==> src/rtl/timer_sched.sv <==
// Round-robin front end that shares one countdown timer among NREQ requesters.
// Latches the winner's duration, loads the timer and returns a Done pulse on expiry.
module timer_sched #(
    parameter int NREQ = 4,
    parameter int TW   = 8
) (
    input  logic               Clk_i,
    input  logic               Rst_ni,
    input  logic [NREQ-1:0]    Req_i,
    input  logic [NREQ*TW-1:0] Time_i,
    output logic [NREQ-1:0]    Grant_o,
    output logic [NREQ-1:0]    Done_o,
    output logic               Busy_o,
    output logic               Trig_o,
    output logic [TW-1:0]      TimeVal_o,
    input  logic               TimeOut_i
);

    localparam int IW = (NREQ > 1) ? $clog2(NREQ) : 1;

    typedef enum logic [2:0] {
        IDLE,
        LOAD,
        WAIT,
        DONE,
        CLEAR
    } state_t;

    state_t         state_q, state_d;
    logic [IW-1:0]  ptr_q, ptr_d;
    logic [IW-1:0]  owner_q, owner_d;
    logic [TW-1:0]  val_q, val_d;
    logic [IW-1:0]  pick;
    logic [IW:0]    idx;
    logic           found;
    logic [IW-1:0]  owner_inc;
    logic [NREQ-1:0] owner_vec;

    // First requester at or after ptr_q, wrapping modulo NREQ.
    always_comb begin
        pick  = ptr_q;
        found = 1'b0;
        idx   = '0;
        for (int unsigned i = 0; i < NREQ; i++) begin
            idx = {1'b0, ptr_q} + (IW+1)'(i);
            if (idx >= (IW+1)'(NREQ)) begin
                idx = idx - (IW+1)'(NREQ);
            end
            if (!found && Req_i[idx[IW-1:0]]) begin
                found = 1'b1;
                pick  = idx[IW-1:0];
            end
        end
    end

    assign owner_inc = (owner_q == IW'(NREQ - 1)) ? '0 : owner_q + IW'(1);

    always_comb begin
        state_d = state_q;
        ptr_d   = ptr_q;
        owner_d = owner_q;
        val_d   = val_q;
        case (state_q)
            IDLE: begin
                if (found) begin
                    owner_d = pick;
                    val_d   = Time_i[pick*TW +: TW];
                    state_d = LOAD;
                end
            end
            LOAD: begin
                // A zero duration would never expire, so skip straight to Done.
                state_d = (val_q != '0) ? WAIT : DONE;
            end
            WAIT: begin
                if (!Req_i[owner_q]) begin
                    state_d = CLEAR;
                end else if (TimeOut_i) begin
                    state_d = DONE;
                end
            end
            DONE: begin
                ptr_d   = owner_inc;
                state_d = IDLE;
            end
            CLEAR: begin
                ptr_d   = owner_inc;
                state_d = IDLE;
            end
            default: state_d = IDLE;
        endcase
    end

    always_ff @(posedge Clk_i or negedge Rst_ni) begin
        if (!Rst_ni) begin
            state_q <= IDLE;
            ptr_q   <= '0;
            owner_q <= '0;
            val_q   <= '0;
        end else begin
            state_q <= state_d;
            ptr_q   <= ptr_d;
            owner_q <= owner_d;
            val_q   <= val_d;
        end
    end

    assign owner_vec = NREQ'(1) << owner_q;

    always_comb begin
        Grant_o   = '0;
        Done_o    = '0;
        Trig_o    = 1'b0;
        TimeVal_o = '0;
        Busy_o    = (state_q != IDLE);
        case (state_q)
            LOAD: begin
                Grant_o   = owner_vec;
                Trig_o    = (val_q != '0);
                TimeVal_o = val_q;
            end
            WAIT: Grant_o = owner_vec;
            DONE: begin
                Grant_o = owner_vec;
                Done_o  = owner_vec;
            end
            // Reload with zero so an abandoned countdown cannot fire later.
            CLEAR: Trig_o = 1'b1;
            default: ;
        endcase
    end

endmodule

==> config.mk <==
export PLATFORM = asap7
export DESIGN_NAME = timer_sched
export DESIGN_NICKNAME = d
export VERILOG_FILES = /design/src/rtl/timer_sched.sv
export SDC_FILE = /design/constraint.sdc
export NUM_CORES = 1
export LEC_CHECK = 0
export BUFFER_PORTS_ARGS = -buffer_cell BUFx3_ASAP7_75t_R
export CORE_UTILIZATION = 57
export CORNER = WC
export CTS_BUF_LIST = BUFx4_ASAP7_75t_R
export DETAILED_ROUTE_END_ITERATION = 10
export GPL_ROUTABILITY_DRIVEN = 0
export PLACE_DENSITY = 0.89
export SETUP_SLACK_MARGIN = 30.0
export SLEW_MARGIN = 20
export SYNTH_ARGS = -nofsm -noshare
export SYNTH_HDL_FRONTEND = slang
export SYNTH_SLANG_ARGS = --single-unit
==> constraint.sdc <==
# times in ps, capacitances in fF
create_clock -name Clk_i -period 930 [get_ports Clk_i]
set_input_delay 186 -clock Clk_i [delete_from_list [all_inputs] [get_ports Clk_i]]
set_output_delay 186 -clock Clk_i [all_outputs]
set_load 2 [all_outputs]
==> reports/qor.txt, run 1 <==
DP HPWL = 360 um
Adder-Cell Fraction of Synth Area = 0%
Ys async rst share = 100%
Power, Total = 0.137 mW
Outcome = complete, no violations
Overall die height = 8.16 um
Setup CP Type = reg -> out
Vias in the first global route = 1480
Final net count = 263
Row Count = 22
Final Skew = 3.84 ps
Largest family of logic cells by synthesized area = compound AO/OA/AOI/OAI gates
# hold bufs at CTS = 0
Hold Fails Final Rpt = 0
Syn avg cell area = 0.127 um^2
Worst-Margin Slew = 173 ps
Simple-gate share of the synthesized area = 22.2%
Die width = 8.16 um
Class of the worst hold path = in -> async
Unrepaired setup endpoints after global routing = no
Leakage power = 283 nW
Sink Count = 15
Compound-gate portion of the synthesized area = 34.5%
Main synth FF type = DFFASRHQNx1
Post-DP Area = 25.9 um^2
Dpl ws = 398 ps
Area grow syn2layout = 21.2%
Longest Clk Path Bufs = 2
CTS resizes = 0
Routed len/inst = 1.62 um
DR iter-0 viols = 52
Total of max-cap violations = 0
Routed via count = 1778
Ranking of synthesized cells by area = DFFASRHQNx1 (26%), BUFx6f (8.1%), OA21x2 (8.0%)
Most area-hungry cell type in the Yosys netlist = DFFASRHQNx1
Worst skew pair latency = 71 ps
Sequential share of the synthesized area = 26.3%
# setup viols final = 0
Worst setup SP type = register
DR pass1 iterations = 4
Cell area after synthesis = 21.6 um^2
Fmax = 1.63 GHz
Yosys top cell area share = 26.3%
Distinct cells, synth = 33
Core area = 36.2 um^2
Post-route cell area = 26.2 um^2
CTS clk-pin slew, worst paths = 29 ps
DRC viols = 0
Synthesized flop and latch total = 15
Vias per Instance = 6.66
IO buf count = 56
Rel. slew slack = 46.0%
Die ar. = 66.6 um^2
First-pass GRT wire length = 673 um
Crit path time final = 615 ps
CP endpoint kind = output port
Xor/xnor cell area share of the yosys netlist = 0.741%
Starting Density = 59.7%
Ant. Diodes = 0
Remaining antenna violation count = 0
H-tree levels = 1
Gate Count Post-Synth = 171
WP data required = 744 ps
Total GRT Usage = 7.73%
Post-CTS setup buffers = 0
Ys Warns = 1
Fillers = 190
Root buf cell = BUFx4
Final TNS setup = 0 ps
Final-report max-slew violation count = 0
Final WL = 432 um
Critical path arrival = 429 ps
TritonCTS Buffers = 3
Crit Path Max Fanout = 11
Remaining global-route overflow = 0
Final Cycle Share = 66.1%
Largest net degree at the start of global routing = 19
CTS tree = done
VDD IR max = 1530 uV
I/O Pins = 57
P per Cell Area = 5240 nW/um^2
Share of cells above drive strength 1 = 47.5%
PnR worst setup slack = 315 ps
## final timing paths
path	start	slack [ps]	endpoint	depth (start not counted)
worst max-delay path	state_q[2]	315	TimeVal_o[6]	4
worst min-delay path	Rst_ni	111	ptr_q[1]	1
worst max register to register	ptr_q[1]	445	val_q[1]	5
worst min register to register	state_q[0]	125	state_q[0]	1
max in group asynchronous	Rst_ni	795	val_q[0]	1
min in group Clk_i	state_q[0]	125	state_q[0]	1
## cells in the final DEF (no fill, tap or decap)
cell,count
OAI21x1,1
OR2x4,2
INVx5,1
NAND2x2,1
OR2x2,2
BUFx4,3
DFFASRHQNx1,15
AO221x2,8
AOI22x1,2
OA211x2,9
AO22x1,1
AND5x1,1
AO32x1,1
AO21x1,10
OA21x2,17
INVx1,18
BUFx3,56
XOR2x2,1
NOR2x1,17
NOR3x1,1
AOI21x1,4
AO31x2,1
OR3x1,5
TIEHIx1,15
OR4x1,2
AND4x1,5
OR4x2,1
AND2x2,3
AND3x1,6
AO221x1,8
NAND2x1,5
INVx2,1
## per-layer routing
metal / wire length [um] / share of wire, % / GRT usage, % / vias up
M2: 156 / 36 / 18.6 / 904
M6: 0 / 0 / 0 / 0
M4: 65 / 15 / 3.22 / 29
M1: - / - / - / 699
M3: 180 / 42 / 12.5 / 146
M5: 29 / 6.7 / 4.29 / 0
M7: 0 / 0 / 0 / -
## state kept, by name, indices dropped and copies added, names as in the netlist
signal	flops
owner_q	2
state_q	3
val_q	8
ptr_q	2
## metrics by stage
step | hold slack, ps | std cells | util [%]
after global routing | 111 | 267 | 72.3
after floorplan | 106 | 185 | -
after global placement | 123 | 263 | 71.3
final | 111 | 267 | 72.3
after detailed placement | 125 | 263 | 71.3
after CTS | 112 | 267 | 72.3
## where the power goes
part / total (mW) / leakage [nW] / internal (mW) / switching (mW)
combinational: 0.0869 / 241 / 0.0469 / 0.0397
sequential: 0.0409 / 37.2 / 0.0269 / 0.0139
clock: 0.00951 / 5.66 / 0.00476 / 0.00475
total: 0.137 / 283 / 0.0786 / 0.0584
## critical path: stages (launching register included)
cell         delay (ps)
DFFASRHQNx1         144
INVx1                52
OR3x1                89
NOR2x1               35
BUFx3                37
## kinds of logic after synthesis
family,after synthesis
simple gates,51
buf+inv,41
xor+xnor,1
other cells,1
compound gates,62
flops,15
## area by class of cell
| class | count | area, um^2 | share of cell area, % |
|---|---|---|---|
| clock inverter | 1 | 0.0583 | 0.222 |
| multi-input combinational | 114 | 12.4 | 47.4 |
| clock buffer | 3 | 0.306 | 1.17 |
| inverter | 19 | 0.889 | 3.39 |
| timing repair buffer | 56 | 4.90 | 18.7 |
| sequential | 15 | 5.69 | 21.7 |
| tap | 44 | 1.28 | 4.89 |
| tie | 15 | 0.656 | 2.50 |
## cell usage after synthesis, types with 6 or more instances
library cell,count
NOR2x1,17
AO21x1,10
OA21x2,17
BUFx6f,12
OA211x2,9
AO221x2,8
DFFASRHQNx1,15
AO221x1,8
INVx1,18
AND3x1,6
(Power assumes the default switching activity.)
==> run 2, diff against run 1 <==
--- a/config.mk
+++ b/config.mk
@@ -6,12 +6,12 @@
 export NUM_CORES = 1
 export LEC_CHECK = 0
 export BUFFER_PORTS_ARGS = -buffer_cell BUFx3_ASAP7_75t_R
-export CORE_UTILIZATION = 57
+export CORE_UTILIZATION = 53
 export CORNER = WC
 export CTS_BUF_LIST = BUFx4_ASAP7_75t_R
 export DETAILED_ROUTE_END_ITERATION = 10
 export GPL_ROUTABILITY_DRIVEN = 0
-export PLACE_DENSITY = 0.89
+export PLACE_DENSITY = 0.83
 export SETUP_SLACK_MARGIN = 30.0
 export SLEW_MARGIN = 20
 export SYNTH_ARGS = -nofsm -noshare
==> constraint.sdc (replaced) <==
# times in ps, capacitances in fF
create_clock -name Clk_i -period 640 [get_ports Clk_i]
set_input_delay 128 -clock Clk_i [delete_from_list [all_inputs] [get_ports Clk_i]]
set_output_delay 128 -clock Clk_i [all_outputs]
set_load 2 [all_outputs]
==> reports/qor.txt, run 2 (synthesis results as in run 1) <==
Die width = 8.39 um (+2.8%)
Sink Count = 15 (unchanged)
Max FFs per register = 8 (unchanged)
Crit Path Max Fanout = 11 (unchanged)
First-pass GRT wire length = 697 um (+3.6%)
Power, Total = 0.201 mW (+46%)
Leakage power = 284 nW (+0.33%)
WL M2 = 147 um (-5.8%)
Final TNS setup = 0 ps (unchanged)
TritonCTS Buffers = 3 (unchanged)
Final-report max-slew violation count = 0 (unchanged)
Routed len/inst = 1.61 um (-0.28%)
M3 WL = 198 um (+10%)
WP data required = 512 ps (-232 ps)
Worst setup SP type = register
Die ar. = 70.4 um^2 (+5.7%)
Largest registers = val_q x8, state_q x3
Overall die height = 8.39 um (+2.8%)
R2R cell count = 5 (unchanged)
M2 Use GR = 17.5% (-1.1 points)
Worst skew pair latency = 70 ps (about the same)
Commonest non-fill, non-tap cell in the layout = BUFx3
Post-CTS setup buffers = 0 (unchanged)
Starting Density = 55.1% (-4.5 points)
Total of max-cap violations = 0 (unchanged)
# hold bufs at CTS = 0 (unchanged)
IO buf count = 56 (unchanged)
Vias in the first global route = 1598 (+8.0%)
Routed via count = 1752 (-1.5%)
DR iter-0 viols = 46 (-12%)
CTS resizes = 0 (unchanged)
R2R Path Start = ptr_q[1]
Row Count = 23 (+4.5%)
Remaining antenna violation count = 0 (unchanged)
Most frequent cells in the layout = BUFx3 (56), INVx1 (18), NOR2x1 (17), OA21x2 (17)
Hold Fails Final Rpt = 0 (unchanged)
DP HPWL = 365 um (+1.2%)
Area occupied by multi-input gates = 12.4 um^2 (unchanged)
CP endpoint kind = output port
GRT M4 Usage = 3.00% (-0.22 points)
Longest Clk Path Bufs = 2 (unchanged)
Fmax = 1.80 GHz
Ant. Diodes = 0 (unchanged)
Rel. slew slack = 47.1% (+1.1 points)
Final Cycle Share = 86.7%
Crit path time final = 555 ps
I/O Pins = 57 (unchanged)
CTS tree = done
Outcome = complete, no violations
Largest net degree at the start of global routing = 19 (unchanged)
H-tree levels = 1 (unchanged)
VDD IR max = 2200 uV (+43%)
Vias per Instance = 6.51 (-2.2%)
R2r endpoint = val_q[6]
Final net count = 263 (unchanged)
Register area = 5.69 um^2 (unchanged)
Total GRT Usage = 7.74% (+0.0088 points)
Most Crowded Layer GR = M2
CTS clk-pin slew, worst paths = 28 ps (about the same)
Setup CP Type = reg -> out
Remaining global-route overflow = 0 (unchanged)
DR pass1 iterations = 5 (+1)
# setup viols final = 0 (unchanged)
Worst-Margin Slew = 169 ps (-3.57 ps)
P per Cell Area = 7630 nW/um^2 (+46%)
Area grow syn2layout = 21.6%
DRC viols = 0 (unchanged)
Share of cells above drive strength 1 = 47.5% (unchanged)
Unrepaired setup endpoints after global routing = no
Core area = 39.2 um^2 (+8.2%)
Final WL = 434 um (+0.46%)
Critical path arrival = 427 ps (-2 ps)
Biggest register = val_q
Root buf cell = BUFx4
Class of the worst hold path = in -> async
GR Util M3 = 14.1% (+1.6 points)
M4 wire len = 61 um (-6.2%)
Final Skew = 3.27 ps (-0.566 ps)
Reg2Reg Setup Slack = 163 ps (-282 ps)
Fillers = 248 (+31%)
==> run 2: cell types whose count changed in the layout (fill, tap and decap cells not counted), sizes merged <==
cell | before | now
INV | 20 | 19
BUF | 59 | 60
==> run 2: critical path, stage by stage, from the launching register on <==
cell	delay [ps]
DFFASRHQNx1	143
INVx1	52
OR3x1	88
NOR2x1	35
BUFx3	37
==> run 2: worst max-delay path by stage <==
stage | start | end | slack [ps] | cells past startpoint
2_1_floorplan | Req_i[2] | val_q[7] | 159 | 8
3_3_place_gp | state_q[2] | TimeVal_o[3] | 165 | 4
3_5_place_dp | state_q[2] | TimeVal_o[5] | 166 | 4
4_1_cts | state_q[2] | TimeVal_o[5] | 84 | 4
5_1_grt | state_q[2] | TimeVal_o[5] | 66 | 4
6_report | state_q[2] | TimeVal_o[5] | 85 | 4
==> run 2: report_power, final <==
part | internal, mW | switching [mW] | total (mW)
Sequential | 0.0391 | 0.0197 | 0.0589
Clock | 0.00875 | 0.00651 | 0.0153
Combinational | 0.0682 | 0.0581 | 0.127
Total | 0.116 | 0.0844 | 0.201
==> run 2: layout make-up <==
| class | instances | share of cell area (%) |
|---|---|---|
| tap | 46 | 5.10 |
| timing repair buffer | 56 | 18.6 |
| sequential | 15 | 21.6 |
| inverter | 19 | 3.38 |
| clock buffer | 4 | 1.55 |
| multi-input combinational | 114 | 47.3 |
| tie | 15 | 2.49 |
==> run 2: per-stage QoR <==
stage	setup WS [ps]	utilization, %	std cells	hold WS, ps	area, um^2
4_1_cts	83.6	67.1	269	53.3	26.3
2_1_floorplan	159	-	185	99.8	22.2
3_3_place_gp	165	66.0	265	123	25.9
5_1_grt	66.4	67.1	269	53.1	26.3
6_report	85.0	67.1	269	54.1	26.3
3_5_place_dp	166	66.0	265	124	25.9
==> run 2: per-layer routing <==
layer / up-vias / share of wire (%)
M7: - / 0
M4: 34 / 14
M6: 0 / 0
M5: 0 / 6.2
M3: 136 / 46
M2: 883 / 34
M1: 699 / -
==> run 3, diff against run 2 <==
--- a/config.mk
+++ b/config.mk
@@ -6,12 +6,11 @@
 export NUM_CORES = 1
 export LEC_CHECK = 0
 export BUFFER_PORTS_ARGS = -buffer_cell BUFx3_ASAP7_75t_R
-export CORE_UTILIZATION = 53
+export CORE_UTILIZATION = 52
 export CORNER = WC
-export CTS_BUF_LIST = BUFx4_ASAP7_75t_R
 export DETAILED_ROUTE_END_ITERATION = 10
 export GPL_ROUTABILITY_DRIVEN = 0
-export PLACE_DENSITY = 0.83
+export PLACE_DENSITY = 0.82
 export SETUP_SLACK_MARGIN = 30.0
 export SLEW_MARGIN = 20
 export SYNTH_ARGS = -nofsm -noshare
==> constraint.sdc (replaced) <==
# times in ps, capacitances in fF
create_clock -name Clk_i -period 640 [get_ports Clk_i]
set_input_delay 128 -clock Clk_i [delete_from_list [all_inputs] [get_ports Clk_i]]
set_output_delay 128 -clock Clk_i [all_outputs]
set_load 10 [all_outputs]
==> reports/qor.txt, run 3 (synthesis results as in run 1) <==
Outcome = complete, no violations
Commonest non-fill, non-tap cell in the layout = BUFx3
Die width = 8.45 um (+0.73%)
Largest net degree at the start of global routing = 19 (unchanged)
P per Cell Area = 9020 nW/um^2 (+18%)
Routed via count = 1775 (+1.3%)
WP data required = 512 ps (about the same)
Biggest register = val_q
Worst-Margin Slew = 173 ps (+3.45 ps)
Rel. slew slack = 46.0% (-1.1 points)
Vias in the first global route = 1587 (-0.69%)
Post-DP Area = 25.9 um^2 (unchanged)
Crit Path Max Fanout = 11 (unchanged)
Crit path time final = 567 ps (+12.2 ps)
Final WL = 435 um (+0.23%)
Total GRT Usage = 7.57% (-0.17 points)
Placed Cells = 265 (unchanged)
TritonCTS Buffers = 3 (unchanged)
M4 wire len = 57 um (-6.6%)
H-tree levels = 1 (unchanged)
Final Core Density = 66.5% (-0.53 points)
Hold Fails Final Rpt = 0 (unchanged)
DRC viols = 0 (unchanged)
Largest registers = val_q x8, state_q x3
Post-CTS setup buffers = 0 (unchanged)
M3 WL = 197 um (-0.51%)
Share of cells above drive strength 1 = 47.5% (unchanged)
DR iter-0 viols = 87 (+89%)
Final Skew = 4.75 ps (+1.48 ps)
Worst skew pair latency = 63 ps (-8 ps)
Final cell count without fillers = 269 (unchanged)
Critical path arrival = 439 ps (+12 ps)
Final-report max-slew violation count = 0 (unchanged)
Core area = 39.6 um^2 (+0.85%)
Buffer and inverter count on the worst path = 2 (unchanged)
DR pass1 iterations = 3 (-2)
Final TNS setup = 0 ps (unchanged)
WL M2 = 150 um (+2.0%)
Unrepaired setup endpoints after global routing = no
First-pass GRT wire length = 692 um (-0.72%)
Starting Density = 54.7% (-0.47 points)
Max FFs per register = 8 (unchanged)
Setup CP Type = reg -> out
Remaining global-route overflow = 0 (unchanged)
# hold bufs at CTS = 0 (unchanged)
CTS clk-pin slew, worst paths = 40 ps (+12 ps)
Longest Clk Path Bufs = 2 (unchanged)
Final Cycle Share = 88.6% (+1.9 points)
CTS resizes = 0 (unchanged)
Total of max-cap violations = 0 (unchanged)
Class of the worst hold path = in -> async
Root buf cell = BUFx2
CTS tree = done
Overall die height = 8.45 um (+0.73%)
# setup viols final = 0 (unchanged)
Sink Count = 15 (unchanged)
Worst setup SP type = register
Row Count = 23 (unchanged)
Largest stage delay on the critical path = 148 ps (+5 ps)
Critical-path top delay cell = DFFASRHQNx1
IO buf count = 56 (unchanged)
Fmax = 1.76 GHz (-2.2%)
Final net count = 263 (unchanged)
Most frequent cells in the layout = BUFx3 (56), INVx1 (18), NOR2x1 (17), OA21x2 (17)
CP endpoint kind = output port
Ant. Diodes = 0 (unchanged)
I/O Pins = 57 (unchanged)
Critical Path, Cell by Cell = INVx1 -> OR3x1 -> NOR2x1 -> BUFx3
Vias per Instance = 6.60 (+1.3%)
Post-route cell area = 26.3 um^2 (about the same)
VDD IR max = 2610 uV (+19%)
Routed len/inst = 1.62 um (+0.23%)
Min Hold Slack = 56.6 ps (+2.43 ps)
Die ar. = 71.4 um^2 (+1.5%)
Leakage power = 285 nW (+0.17%)
DP HPWL = 361 um (-1.1%)
Remaining antenna violation count = 0 (unchanged)
Area grow syn2layout = 21.7% (about the same)
Critical path's top delay family = flip-flops
run 3: cell count changes in the layout (fill, tap and decap cells not counted):
cell	previous run	this run
BUFx10	0	1
BUFx4	4	0
BUFx2	0	3
run 3: area by class of cell:
type | count | area, um^2
Fill cell | 234 | 13.2
Multi-Input combinational cell | 114 | 12.4
Sequential cell | 15 | 5.69
Timing Repair Buffer | 56 | 4.90
Tap cell | 46 | 1.34
Inverter | 19 | 0.889
Tie cell | 15 | 0.656
Clock buffer | 4 | 0.423
run 3: layer usage:
| layer | global-route usage [%] | share of wire [%] |
|---|---|---|
| M2 | 17.2 | 34 |
| M7 | 0 | 0 |
| M5 | 3.53 | 6.7 |
| M4 | 3.00 | 13 |
| M3 | 13.8 | 45 |
| M6 | 0 | 0 |
run 3: metrics by stage:
stage / worst slack, ps / power (mW)
after CTS: 76.5 / 0.238
after floorplan: 159 / 0.229
final: 72.8 / 0.238
after global placement: 157 / 0.221
after global routing: 54.5 / 0.246
after detailed placement: 153 / 0.223
run 3: where the power goes:
group          internal (mW)  switching [mW]  leakage, nW
clock network        0.00886         0.00664         7.07
registers             0.0390          0.0200         37.2
logic                 0.0688          0.0940          241
run 3: path summary, 6_finish.rpt:
check / slack, ps / cells after the start / start / end
min in group Clk_i: 109 / 4 / TimeOut_i / state_q[0]
setup reg to reg: 153 / 5 / ptr_q[1] / val_q[4]
hold reg to reg: 126 / 1 / state_q[0] / state_q[0]
setup / recovery: 73 / 4 / state_q[2] / TimeVal_o[6]
max in group asynchronous: 557 / 1 / Rst_ni / val_q[6]
hold / removal: 57 / 1 / Rst_ni / ptr_q[0]
run 3: worst reg2reg max path, delay by kind of cell (launching register included):
kind | cells | stage delay [ps]
flip-flops | 1 | 153
AO/OA/AOI/OAI | 4 | 278
buffers and inverters | 1 | 51
